**src/rtl/sync_fifo_monitor.sv**
```systemverilog
// ---------------------------------------------------------------------------
// sync_fifo_monitor
//
// Shadow-model checker that sits beside a synchronous FIFO. It keeps its own
// reference queue of everything the FIFO accepted. Every cycle it checks the
// FIFO's empty/full flags and read data against that queue.
//
// Parameters
//   WIDTH       data width of wData/rdData
//   DEPTH       FIFO capacity in entries (power of two, >= 2)
//   RD_LATENCY  0 = show-ahead read data, 1 = read data one cycle after read
//   CNT_W       width of the saturating error-cycle counter
//
// Ports
//   clk, rst     clock and synchronous active-high reset
//   write, read  FIFO write / read strobes
//   wData        FIFO write data
//   rdData       FIFO read data
//   empty, full  FIFO status flags
//   err_clr      clears err_sticky and err_count (model untouched)
//   err_now      errors seen this cycle (combinational, 0 during reset)
//                  [0] empty mismatch     [1] full mismatch
//                  [2] empty and full     [3] read data mismatch
//                  [4] overflow attempt   [5] underflow attempt
//   err_sticky   OR-accumulation of err_now
//   err_count    number of cycles with any error, saturating
//   model_count  reference queue occupancy
//   peak_count   highest occupancy since reset
//   wr_total     accepted writes (wraps)
//   rd_total     accepted reads (wraps)
//
// Optional build macro
//   SYNC_FIFO_MONITOR_DISPLAY_EN  when defined, prints a line on every error
//                                 cycle and raises an assertion on a read
//                                 data mismatch (simulation only)
// ---------------------------------------------------------------------------
module sync_fifo_monitor #(
    parameter int WIDTH      = 32,
    parameter int DEPTH      = 16,
    parameter int RD_LATENCY = 0,
    parameter int CNT_W      = 16
) (
    input  logic                         clk,
    input  logic                         rst,
    input  logic                         write,
    input  logic                         read,
    input  logic [WIDTH-1:0]             wData,
    input  logic [WIDTH-1:0]             rdData,
    input  logic                         empty,
    input  logic                         full,
    input  logic                         err_clr,
    output logic [5:0]                   err_now,
    output logic [5:0]                   err_sticky,
    output logic [CNT_W-1:0]             err_count,
    output logic [$clog2(DEPTH+1)-1:0]   model_count,
    output logic [$clog2(DEPTH+1)-1:0]   peak_count,
    output logic [31:0]                  wr_total,
    output logic [31:0]                  rd_total
);

    localparam int AW = $clog2(DEPTH);
    localparam int OW = $clog2(DEPTH + 1);
    localparam logic [OW-1:0] DEPTH_C = OW'(DEPTH);

    localparam int E_EMPTY     = 0;
    localparam int E_FULL      = 1;
    localparam int E_BOTH      = 2;
    localparam int E_DATA      = 3;
    localparam int E_OVERFLOW  = 4;
    localparam int E_UNDERFLOW = 5;

    logic [WIDTH-1:0] mem [DEPTH];
    logic [AW-1:0]    head;
    logic [AW-1:0]    tail;
    logic [OW-1:0]    count;
    logic [OW-1:0]    count_nxt;
    logic             is_empty;
    logic             is_full;
    logic             acc_wr;
    logic             acc_rd;
    logic [WIDTH-1:0] head_data;
    logic             cmp_valid;
    logic [WIDTH-1:0] cmp_exp;
    logic             data_err;

    assign is_empty  = (count == '0);
    assign is_full   = (count == DEPTH_C);
    assign head_data = mem[head];

    // A read is only honoured when the model holds data. A write is honoured
    // when there is room, or when the model is full but a read frees the
    // head slot in the same cycle.
    assign acc_rd = read && !is_empty;
    assign acc_wr = write && (!is_full || read);

    assign model_count = count;

    // Occupancy after this cycle's accepted traffic.
    always_comb begin
        count_nxt = count + OW'(acc_wr) - OW'(acc_rd);
    end

    // Where and when read data is compared depends on the FIFO's read latency.
    // Show-ahead FIFOs present the head during the read cycle. Registered-read
    // FIFOs present it one cycle later, so the expected head is held
    // in a one-deep pipeline that reset invalidates.
    generate
        if (RD_LATENCY == 0) begin : g_lat0
            assign cmp_valid = acc_rd;
            assign cmp_exp   = head_data;
        end else begin : g_lat1
            logic             pend_valid;
            logic [WIDTH-1:0] pend_data;

            always_ff @(posedge clk) begin
                if (rst) begin
                    pend_valid <= 1'b0;
                    pend_data  <= '0;
                end else begin
                    pend_valid <= acc_rd;
                    if (acc_rd) begin
                        pend_data <= head_data;
                    end
                end
            end

            assign cmp_valid = pend_valid;
            assign cmp_exp   = pend_data;
        end
    endgenerate

    // Case inequality so an X on rdData counts as a data mismatch in simulation.
    assign data_err = cmp_valid && (rdData !== cmp_exp);

    // Per-cycle error vector from the registered model state and this
    // cycle's inputs. The vector is held at zero while reset is asserted.
    always_comb begin
        err_now = '0;
        if (!rst) begin
            err_now[E_EMPTY]     = (empty != is_empty);
            err_now[E_FULL]      = (full != is_full);
            err_now[E_BOTH]      = empty && full;
            err_now[E_DATA]      = data_err;
            err_now[E_OVERFLOW]  = write && is_full && !read;
            err_now[E_UNDERFLOW] = read && is_empty;
        end
    end

    // Reference queue storage. The array has no reset. Reset clears the
    // pointers and the count, which is enough to make the queue empty.
    always_ff @(posedge clk) begin
        if (!rst && acc_wr) begin
            mem[tail] <= wData;
        end
    end

    // Queue pointers, occupancy, peak occupancy and traffic counters.
    // DEPTH is a power of two, so the pointers wrap naturally.
    always_ff @(posedge clk) begin
        if (rst) begin
            head       <= '0;
            tail       <= '0;
            count      <= '0;
            peak_count <= '0;
            wr_total   <= '0;
            rd_total   <= '0;
        end else begin
            if (acc_wr) begin
                tail     <= tail + AW'(1);
                wr_total <= wr_total + 32'd1;
            end
            if (acc_rd) begin
                head     <= head + AW'(1);
                rd_total <= rd_total + 32'd1;
            end
            count <= count_nxt;
            if (count_nxt > peak_count) begin
                peak_count <= count_nxt;
            end
        end
    end

    // Sticky error bits and the saturating error-cycle counter. A clear
    // takes priority, so errors seen in the clear cycle are discarded.
    always_ff @(posedge clk) begin
        if (rst) begin
            err_sticky <= '0;
            err_count  <= '0;
        end else if (err_clr) begin
            err_sticky <= '0;
            err_count  <= '0;
        end else begin
            err_sticky <= err_sticky | err_now;
            if ((err_now != '0) && (err_count != '1)) begin
                err_count <= err_count + CNT_W'(1);
            end
        end
    end

`ifdef SYNC_FIFO_MONITOR_DISPLAY_EN
    // Simulation-only reporting. It has no effect on any output.
    always_ff @(posedge clk) begin
        if (err_now != '0) begin
            $display("[SVA] sync_fifo_monitor err=%b cnt=%0d full=%b empty=%b exp=%h got=%h",
                     err_now, count, full, empty, cmp_exp, rdData);
        end
        if (!rst) begin
            assert (!data_err)
            else $error("sync_fifo_monitor read data error: exp=%h got=%h", cmp_exp, rdData);
        end
    end
`else
`endif

endmodule

```
**config.mk**
```make
export PLATFORM = asap7
export DESIGN_NAME = sync_fifo_monitor
export DESIGN_NICKNAME = d
export VERILOG_FILES = /design/src/rtl/sync_fifo_monitor.sv
export SDC_FILE = /design/constraint.sdc
export NUM_CORES = 1
export LEC_CHECK = 0
export BUFFER_PORTS_ARGS = -buffer_cell BUFx2_ASAP7_75t_R
export CAP_MARGIN = 5
export CORE_MARGIN = 1
export CORE_UTILIZATION = 40
export CORNER = WC
export DETAILED_ROUTE_END_ITERATION = 6
export PLACE_DENSITY_LB_ADDON = 0.1
export RECOVER_POWER = 50
export SLEW_MARGIN = 10
export SYNTH_ARGS = -nofsm -noshare
export SYNTH_HDL_FRONTEND = slang
export SYNTH_SLANG_ARGS = --single-unit
```
**constraint.sdc**
```tcl
# times in ps, capacitances in fF
create_clock -name clk -period 1040 [get_ports clk]
set_input_delay 208 -clock clk [delete_from_list [all_inputs] [get_ports clk]]
set_output_delay 208 -clock clk [all_outputs]
set_load 5 [all_outputs]
```
Word-level counts from Yosys, hierarchy flattened --
Memories as Yosys holds them, arrays and structs flattened. A register that Yosys moved wholly into a read port is not among the register bits. Cells that the tools add are included.
Operators by class: bitwise operators 1, muxes and demuxes 5, equality and inequality tests 5, add/subtract/negate cells 7, reduce and logical (&&, ||, !) cells 17, order comparisons 1
Operators by type and width (count):
- $add A32 B1 Y32 const B | 2
- $nex A32 B32 Y1 | 1
- $add A16 B1 Y16 const B | 1
- $ne A16 B16 Y1 const B | 1
- $logic_and A1 B1 Y1 | 9
- $add A4 B1 Y4 const B | 2
- $mux W4 | 2
- $mux W6 | 1
- $or A6 B6 Y6 | 1
- $reduce_bool A6 Y1 | 1
- $add A5 B1 Y5 | 1
- $eq A5 B5 Y1 const B | 1
- $gt A5 B5 Y1 | 1
- $logic_not A5 Y1 | 1
- $sub A5 B1 Y5 | 1
- $logic_not A1 Y1 | 4
- $mux W1 | 2
- $ne A1 B1 Y1 | 2
- $reduce_or A2 Y1 | 1
- $logic_or A1 B1 Y1 | 1
Word-level totals: memories 1, word-level logic and storage cells 45, input port bits 71, output and inout bits 102, register bits after elaboration 104, RAM bits 512
Memory list:
- mem | depth 16, width 32, rd ports 1, clocked after Yosys merged registers in 1, write ports 1, RTL line 72 | logic [WIDTH-1:0] mem [DEPTH];

Logic depth before layout (Yosys ltp) --
Gate-level depths: netlist (run 1).
depth after elaboration 7, depth in mapped cells 17, mapped depth without buffers 14

Worst setup path before layout (run 1) --
No wires, ideal clock.
path type input to register, from in read, to reg wr_total[31], setup time 28.1 ps, arrival 859.0 ps, path buffers 0, data required time 1011.9 ps, path slack 152.9 ps, stages on the path 11, cells stage by stage NOR2x1 -> AO21x1 -> OR5x1 -> OR4x1 -> OR3x1 -> OR5x1 -> OR4x1 -> OR4x1 -> OR3x1 -> XNOR2x2 -> AND2x2
On the way: word-level cells in the longest chain between the ends 2
Ends and longest elaborated chain:
- from (decl) | RTL line 46 | input logic read,
- $logic_or A1 B1 Y1 | RTL line 94 | assign acc_wr = write && (!is_full || read);
- $logic_and A1 B1 Y1 | RTL line 94
- to (signal assigned) | RTL line 170 | wr_total <= wr_total + 32'd1;
- to (decl) | RTL line 57 | output logic [31:0] wr_total,
No other way between the ends. A chain may end at the register's enable or synchronous reset.

==> results of run 1 <==
[metal layers]
layer  global-route usage, %  vias to the layer above
M3                      21.6                     1372
M4                      1.65                      210
M5                      2.34                        2
M6                         0                        0
M2                      25.1                    16400
M1                         -                    11300
M7                         0                        -
[area by class of cell]
type	instances	area (sq um)	share of cell area, %
inverter	254	11.7	2.54
clock inverter	8	0.714	0.155
sequential	620	181	39.3
clock buffer	59	15.4	3.34
tap	301	8.78	1.91
timing repair buffer	286	27.8	6.04
multi-input combinational	2224	215	46.7
[placed cells by master, fill, tap and decap left out, drive strengths merged, types with 61 or more instances in the layout]
cell | Yosys | layout
NOR2 | 560 | 560
OR4 | 61 | 61
OAI21 | 62 | 62
OR3 | 88 | 88
AO21 | 579 | 579
AND3 | 67 | 67
AND2 | 96 | 96
BUF | 271 | 345
OA211 | 156 | 156
NAND2 | 293 | 293
DFFHQN | 620 | 620
INV | 254 | 261
[critical path, stage by stage, from the launching register on]
cell,delay [ps]
DFFHQNx3,118
BUFx6f,44
BUFx16f,36
BUFx8,50
OA211x2,49
OR4x1,58
AND4x1,28
XNOR2x2,47
AND5x2,51
AND5x2,65
AND4x2,61
OR2x2,35
INVx2,13
BUFx6f,29
[sequential cells by signal, indices dropped and copies added (netlist names), named ones only]
register	cells
err_count	16
err_sticky	6
head	4
mem	512
model_count	5
peak_count	5
rd_total	32
tail	4
wr_total	32
[cell families (layout without fill, tap and decap cells)]
logic type | Yosys count | after routing | synth area share [%]
fa+ha+maj | 3 | 3 | 0.110
flops | 620 | 620 | 42.5
simple gates | 1260 | 1260 | 26.5
xor+xnor | 58 | 58 | 2.19
buf+inv | 525 | 607 | 7.29
compound gates | 903 | 903 | 21.4
[repair_timing]
item / in CTS / in global routing
gates cloned: 18 / 1
setup endpoints to repair: 1 / 1
gates resized for setup: 115 / 12
hold endpoints to repair: 0 / 0
setup buffers: 19 / 1
hold buffers: 0 / 0
pin swaps: 8 / 12
[stage by stage]
stage | cell area, sq um | hold WS [ps]
CTS | 459 | 79.9
global placement | 434 | 78.7
detailed placement | 434 | 79.8
global route | 460 | 81.8
finish | 460 | 78.4
floorplan | 425 | 75.8
[power by group through the flow]
stage / Combinational (W) / Sequential, W / Clock (W)
2_1_floorplan: 0.000471 / 0.000773 / 0
3_3_place_gp: 0.000526 / 0.000780 / 0
3_5_place_dp: 0.000530 / 0.000780 / 0
4_1_cts: 0.000584 / 0.000762 / 0.000450
5_1_grt: 0.000615 / 0.000766 / 0.000467
6_report: 0.000586 / 0.000761 / 0.000444
[worst paths after layout]
path,from,endpoint,slack (ps),cells past startpoint
max,flop,err_now[3],-3,13
min reg2reg,peak_count[4]$_SDFFE_PP0N_,peak_count[4]$_SDFFE_PP0N_,78,1
min,peak_count[4]$_SDFFE_PP0N_,peak_count[4]$_SDFFE_PP0N_,78,1
max reg2reg,flop,err_count[0]$_SDFFE_PP0P_,160,13
==> impl_metrics.py, run 1 <==
metrics = {
    "place": {
        "hpwlAfterDp_um": 6510,
        "io_buffers": 172,
        "place_congestion": 0.557,
        "dpl_worst_slack_ps": 45.4,
        "dp.cells": 3646,
    },
    "sta": {
        "finalClockSkew_ps": 16.4,
        "setup_violations": 1,
        "period_needed_ps": 1043,
        "grt_setup_unrepaired": "yes",
        "worst_pin_slew_ps": 563,
        "slew_viol_final": 391,
        "tns_ps": -2.94,
        "period_share_pct": 100,
        "finalHoldViolations": 0,
        "slew_headroom_pct": -75.9,
        "clock.fmax_mhz": 959,
        "setup_ws_ps": -2.94,
    },
    "grt": {
        "grt_pass1_wl_um": 15600,
        "grt_pass1_vias": 26300,
        "grt_max_degree": 67,
        "track_usage_pct": 10.4,
        "overflow": 0,
    },
    "synthesis": {
        "yosys-top-cells-count": "620 x DFFHQNx1, 579 x AO21x1, 560 x NOR2x1, 293 x NAND2x1, 263 x BUFx2",
        "avgSynthCellArea_sq_um": 0.126,
        "synth_seq_cells": 620,
        "ys.flop_type": "DFFHQNx1",
        "synth.most_common_cell": "DFFHQNx1",
        "syn_nets": 3441,
        "yosys_warnings": 1,
        "synth_cell_types": 42,
        "synthArstFlopShare_pct": 0,
        "syn_inst": 3369,
        "yosys.area.top_type": "DFFHQNx1",
        "yosysSeqAreaShare_pct": 42.5,
        "synth.area.top_cells": "DFFHQNx1 43%, AO21x1 12%, NOR2x1 12%",
        "synth_top_area_share_pct": 42.5,
        "syn_area_sq_um": 425,
    },
    "drt": {
        "wl_m4_um": 720,
        "firstDrtPassIters": 4,
        "drc": 0,
        "wirelength_m2_um": 4390,
        "avgViaCountPerCell": 7.81,
        "drt-total-wl_um": 10600,
        "topRoutingLayerUsed": "M6",
        "antenna_left": 0,
        "m3_length_um": 5190,
        "post_drt_wl_per_cell_um": 2.84,
        "drt_iter0_markers": 740,
        "vias": 29300,
    },
    "final_layout": {
        "fill_cells": 5224,
        "area_growth_pct": 8.19,
        "fin_util_pct": 43.6,
        "layout-drive-gt1-share_pct": 23.1,
        "antenna_cells": 0,
        "final_nets": 3496,
        "stdcell_count": 3752,
    },
    "die": {
        "die_h_um": 34.6,
        "ioPinCount": 173,
        "core_sq_um": 1060,
        "row_count": 120,
        "die_w_um": 34.6,
        "die_area_sq_um": 1200,
        "start_util_pct": 40.3,
    },
    "power": {
        "combPwrFrac_pct": 32.7,
        "total_power_w": 0.00179,
        "power_leakage_nw": 5860,
        "p_sw_share_pct": 29.8,
        "p_int_w": 0.00125,
        "power_frac_seq_pct": 42.5,
        "powerDensity_nw_per_um2": 3900,
        "switching_power_w": 0.000535,
        "p_clk_share_pct": 24.8,
        "ir_drop_uv": 2050,
    },
    "min_path": {
        "hold_path_class": "reg2reg",
    },
    "worst_setup_path": {
        "crit_type": "reg2out",
        "crit_arrival_ps": 835,
        "required_ps": 832,
        "critPathMaxFanout": 6,
        "endpoint_kind": "output pin",
        "cp-start-kind": "flop",
    },
    "cts": {
        "htreeDepth": 2,
        "cts_root_buffer": "BUFx8",
        "clock_sinks": 620,
        "cts_tree": "built",
        "path_clk_slew_ps": 22,
        "cts_buffer_depth": 3,
        "clk-insertion-delay-late_ps": 141,
        "cts_buffers": 38,
    },
    "run": {
        "maxCapViolations": 0,
    },
    "outcome": {
        "violations": "slew limit, setup timing",
        "status": "finished with violations",
    },
}
Note: power is estimated with default switching activity, not from simulation.
==> run 2, diff against run 1 <==
ABC_AREA = 1   (was unset)
REMOVE_ABC_BUFFERS = 1   (was unset)
==> impl_metrics.py, run 2 <==
metrics = {
    "power": {
        "ir_drop_uv": 1500,
        "total_power_w": 0.00208,
        "power_leakage_nw": 6380,
        "powerDensity_nw_per_um2": 3840,
    },
    "cts": {
        "clk-insertion-delay-late_ps": 148,
        "path_clk_slew_ps": 23,
        "clock_sinks": 620,
        "cts_buffer_depth": 3,
        "hold_buffers": 0,
        "cts_root_buffer": "BUFx8",
        "cts_buffers": 41,
        "cts_tree": "built",
        "htreeDepth": 2,
    },
    "final_layout": {
        "area_growth_pct": 5.06,
        "design_area_sq_um": 542,
        "final_nets": 4437,
        "fin_util_pct": 42.4,
        "final_common_cell": "NOR2x1",
        "final_cell_mix": "730 x NOR2x1, 616 x DFFHQNx1, 552 x AO21x1",
        "antenna_cells": 0,
        "layout-drive-gt1-share_pct": 13.1,
        "fill_cells": 6672,
        "largest_registers": "mem (512), rd_total (32), wr_total (32)",
        "regMostFlops": "mem",
        "largest_register_ffs": 512,
    },
    "synthesis": {
        "ys.flop_type": "DFFHQNx1",
        "synthArstFlopShare_pct": 0,
        "synth.area.top_cells": "DFFHQNx1 35%, NOR2x1 12%, AOI21x1 11%",
        "avgSynthCellArea_sq_um": 0.119,
        "synth.most_common_cell": "NOR2x1",
        "yosys_warnings": 1,
        "yosys.area.top_type": "DFFHQNx1",
        "synth_cell_types": 39,
        "yosys-top-cells-count": "730 x NOR2x1, 620 x DFFHQNx1, 552 x AO21x1, 535 x INVx1, 470 x AOI21x1",
        "yosysSeqAreaShare_pct": 35.0,
        "syn_area_sq_um": 516,
        "synth_seq_cells": 620,
        "synth_top_area_share_pct": 35.0,
        "syn_inst": 4331,
    },
    "sta": {
        "slew_headroom_pct": -89.2,
        "grt_setup_unrepaired": "yes",
        "tns_ps": 0,
        "slew_viol_final": 573,
        "finalHoldViolations": 0,
        "setup_violations": 0,
        "period_needed_ps": 1020,
        "finalClockSkew_ps": 16.8,
        "setup_ws_ps": 19.6,
        "clock.fmax_mhz": 980,
        "period_share_pct": 98.1,
        "worst_pin_slew_ps": 606,
    },
    "grt": {
        "track_usage_pct": 9.93,
        "grt_max_degree": 65,
        "overflow": 0,
        "grt_pass1_wl_um": 17900,
        "grt_pass1_vias": 31000,
    },
    "worst_setup_path": {
        "critPathBufInv": 5,
        "cp_common_cell": "NAND2x1",
        "rrSetupSlack_ps": 158,
        "cp_slowest_cell": "DFFHQNx3",
        "r2r-start": "model_count[1]$_SDFF_PP0_",
        "crit_type": "reg2out",
        "cp_slowest_stage_delay_ps": 114,
        "reg2reg_to": "mem[6][26]$_DFFE_PP_",
        "worstRegToRegCells": 11,
        "crit_arrival_ps": 812,
        "critPathMaxFanout": 51,
        "endpoint_kind": "output pin",
        "required_ps": 832,
        "cp-start-kind": "flop",
        "cp_cell_sequence": "BUFx6f, BUFx12f, NAND2x2, AOI21x1, NAND2x1, INVx1, NOR2x1, OAI21x1, NAND2x1, NOR2x1, NAND2x1, NOR2x1, NAND2x1, OAI21x1, INVx1, BUFx3",
        "cp_top_family": "simple AND/OR/NAND/NOR gates",
    },
    "min_path": {
        "worstHoldPathCells": 1,
        "hold_path_class": "reg2reg",
        "worstHoldStart": "err_count[15]$_SDFFE_PP0P_",
        "whs_endpoint": "err_count[15]$_SDFFE_PP0P_",
    },
    "drt": {
        "drt_iter0_markers": 584,
        "drc": 0,
        "drt-total-wl_um": 12100,
        "firstDrtPassIters": 4,
        "avgViaCountPerCell": 7.32,
        "antenna_left": 0,
        "post_drt_wl_per_cell_um": 2.55,
        "vias": 34600,
    },
    "die": {
        "start_util_pct": 40.4,
        "core_sq_um": 1280,
        "row_count": 132,
        "die_area_sq_um": 1440,
        "ioPinCount": 173,
        "die_w_um": 37.9,
        "die_h_um": 37.9,
    },
    "outcome": {
        "violations": "slew limit",
        "status": "finished with violations",
    },
    "place": {
        "dpl_worst_slack_ps": 116,
        "place_area_sq_um": 520,
        "hpwlAfterDp_um": 7630,
        "io_buffers": 172,
        "place_congestion": 0.544,
    },
    "run": {
        "maxCapViolations": 0,
    },
}
==> run 2: cell type report <==
class	instances	area (sq um)	share of cell area, %
multi-input combinational	2866	282	52.1
timing repair inverter	3	0.321	0.0592
tap	331	9.65	1.78
clock inverter	7	1.50	0.277
sequential	620	181	33.4
timing repair buffer	289	25.5	4.70
inverter	544	24.6	4.53
clock buffer	67	17.1	3.16
==> run 2: per-layer routing <==
metal  vias up  GRT usage [%]  routed length, um
M1       13900              -                  -
M2       19500           25.0               5450
M3        1090           19.7               5620
M4         184           1.60                634
M5           0           2.10                344
M6           0              0                  0
M7           -              0                  0
==> run 2: cell families after synthesis <==
kind of cell | count (synthesis) | share of synthesized area [%]
compound gates | 1469 | 30.1
simple gates | 1375 | 23.8
buf+inv | 845 | 10.4
flops | 620 | 35.0
fa+ha+maj | 1 | 0.0396
xor+xnor | 21 | 0.653
==> run 2: metrics by stage <==
step	cells	hold slack (ps)
2_1_floorplan	4030	76.5
3_3_place_gp	4639	78.2
3_5_place_dp	4639	78.9
4_1_cts	4724	79.0
5_1_grt	4727	82.6
6_report	4727	78.6
==> run 2: worst max-delay path by stage <==
| stage | from | to | slack, ps | cells past startpoint |
|---|---|---|---|---|
| 2_1_floorplan | flop | err_now[3] | -3919 | 14 |
| 3_3_place_gp | flop | err_now[3] | 121 | 16 |
| 3_5_place_dp | flop | err_now[3] | 116 | 16 |
| 4_1_cts | flop | err_now[3] | 2 | 17 |
| 5_1_grt | flop | err_now[3] | -13 | 16 |
| 6_report | flop | err_now[3] | 20 | 16 |
==> run 2: repair_timing <==
item,in CTS,in global routing
resized for setup,40,37
endpoints found under the setup margin,1,1
setup buffers,8,2
hold endpoints to repair,0,0
cloned,3,1
pin swaps,1,18
==> run 2: where the power goes <==
part	leakage [nW]	total, W	switching (W)	internal [W]
Combinational	4050	0.000825	0.000488	0.000333
Clock	382	0.000487	0.000213	0.000274
Sequential	1950	0.000769	0.0000706	0.000696
==> run 2: worst reg2reg max path, stage delays in order (launching register included) <==
cell and delay (ps):
DFFHQNx1 95, AND2x2 47, AND3x1 37, AND3x1 37
NOR2x1 26, BUFx2 63, NAND2x1 39, OR3x1 72
NOR2x1 21, BUFx2 230, NOR2x1 148, AO21x1 47
==> run 3, diff against run 2 <==
CELL_PAD_IN_SITES_DETAIL_PLACEMENT = 0   (was unset)
CELL_PAD_IN_SITES_GLOBAL_PLACEMENT = 1   (was unset)
clock period = 1160 ps   (was 1040 ps; I/O delays follow)
==> impl_metrics.py, run 3 (synthesis results as in run 2) <==
metrics = {
    "sta": {
        "slew_headroom_pct": -90.5,
        "period_share_pct": 95.6,
        "finalHoldViolations": 0,
        "whs_ps": 79.4,
        "finalClockSkew_ps": 14.8,
        "clock.fmax_mhz": 902,
        "period_needed_ps": 1109,
        "worst_pin_slew_ps": 610,
        "setup_violations": 0,
        "grt_setup_unrepaired": "no",
        "slew_viol_final": 437,
    },
    "die": {
        "row_count": 132,
        "die_h_um": 37.9,
        "die_w_um": 37.9,
        "core_sq_um": 1280,
        "ioPinCount": 173,
        "start_util_pct": 40.4,
        "die_area_sq_um": 1440,
    },
    "drt": {
        "wirelength_m2_um": 5490,
        "antenna_left": 0,
        "post_drt_wl_per_cell_um": 2.58,
        "firstDrtPassIters": 4,
        "m3_length_um": 5760,
        "drt-total-wl_um": 12100,
        "avgViaCountPerCell": 7.28,
        "vias": 34200,
        "drc": 0,
        "wl_m4_um": 597,
        "drt_iter0_markers": 468,
    },
    "final_layout": {
        "largest_registers": "mem (512), rd_total (32), wr_total (32)",
        "fill_cells": 6771,
        "antenna_cells": 0,
        "area_growth_pct": 3.84,
        "final_common_cell": "NOR2x1",
        "final_cell_mix": "730 x NOR2x1, 616 x DFFHQNx1, 552 x AO21x1",
        "largest_register_ffs": 512,
        "layout-drive-gt1-share_pct": 12.4,
        "regMostFlops": "mem",
        "final_nets": 4408,
    },
    "run": {
        "maxCapViolations": 0,
    },
    "cts": {
        "cts_tree": "built",
        "clk-insertion-delay-late_ps": 144,
        "cts_buffers": 40,
        "clock_sinks": 620,
        "cts_root_buffer": "BUFx8",
        "path_clk_slew_ps": 24,
        "htreeDepth": 2,
        "cts_buffer_depth": 3,
    },
    "grt": {
        "grt_util_m3_pct": 20.1,
        "grt_max_degree": 75,
        "use_m2_pct": 25.2,
        "overflow": 0,
        "use_m4_pct": 1.94,
        "globalRoute.busiestLayer": "M2",
        "grt_pass1_wl_um": 18100,
        "track_usage_pct": 10.0,
        "grt_pass1_vias": 31100,
    },
    "place": {
        "place_congestion": 0.544,
        "hpwlAfterDp_um": 7630,
        "io_buffers": 172,
    },
    "outcome": {
        "violations": "slew limit",
        "status": "finished with violations",
    },
    "power": {
        "ir_drop_uv": 1350,
        "total_power_w": 0.00183,
        "powerDensity_nw_per_um2": 3420,
        "power_leakage_nw": 6230,
    },
    "worst_setup_path": {
        "endpoint_kind": "output pin",
        "cp-start-kind": "flop",
        "critPathMaxFanout": 27,
        "crit_type": "reg2out",
        "crit_arrival_ps": 877,
        "required_ps": 928,
    },
    "min_path": {
        "hold_path_class": "reg2reg",
    },
}
[run 3: critical path, cell delays in order (launching register included)]
cell and delay (ps):
DFFHQNx3 158, INVx6 76, BUFx5 102, AOI21x1 31, NAND2x1 30, INVx1 21, NOR2x1 29, OAI21x1 22
NAND2x1 31, NOR2x1 23, NAND2x1 24, NOR2x1 21, NAND2x1 28, OAI21x1 28, INVx1 25, BUFx2 46
[run 3: final timing paths]
kind,start,endpoint,slack (ps),depth (start not counted)
worst max register to register,model_count[2]$_SDFF_PP0_,mem[14][26]$_DFFE_PP_,257,10
worst max-delay path,flop,err_now[3],51,15
worst min register to register,err_count[15]$_SDFFE_PP0P_,err_count[15]$_SDFFE_PP0P_,79,1
worst min-delay path,err_count[15]$_SDFFE_PP0P_,err_count[15]$_SDFFE_PP0P_,79,1
[run 3: report_power, final]
group,total [W],switching [W],internal [W]
clock network,0.000421,0.000190,0.000231
registers,0.000690,0.0000635,0.000624
logic,0.000724,0.000432,0.000288
total,0.00183,0.000685,0.00114
[run 3: layout make-up]
type                       instances  area [sq um]  area share (%)
clock buffer                      59          16.0            2.98
timing repair buffer             264          21.7            4.04
clock inverter                    14          1.22           0.229
inverter                         544          24.7            4.61
multi-input combinational       2866           282            52.6
tap                              331          9.65            1.80
sequential                       620           181            33.8
[run 3: routing by layer]
layer  part of all wire, %  vias up
M7                       0        -
M6                       0        0
M5                     2.2        0
M4                     4.9      175
M3                      48      944
M2                      45    19300
M1                       -    13800
[run 3: stage by stage]
stage                     instances  worst slack, ps  util, %  setup TNS, ps  instance area, sq um
after floorplan                4030            -3823        -         -67158                   486
after global routing           4698             6.24     41.9              0                   536
after global placement         4619              173     40.6              0                   519
final                          4698             51.0     41.9              0                   536
after CTS                      4692             6.52     41.9              0                   536
after detailed placement       4619              171     40.6              0                   519
[run 3: what timing repair did]
| item | 4_1_cts | 5_1_grt |
|---|---|---|
| hold buffers | 0 | 0 |
| resized for setup | 0 | 3 |
| endpoints found under the setup margin | 0 | 1 |
| setup buffers | 0 | 6 |
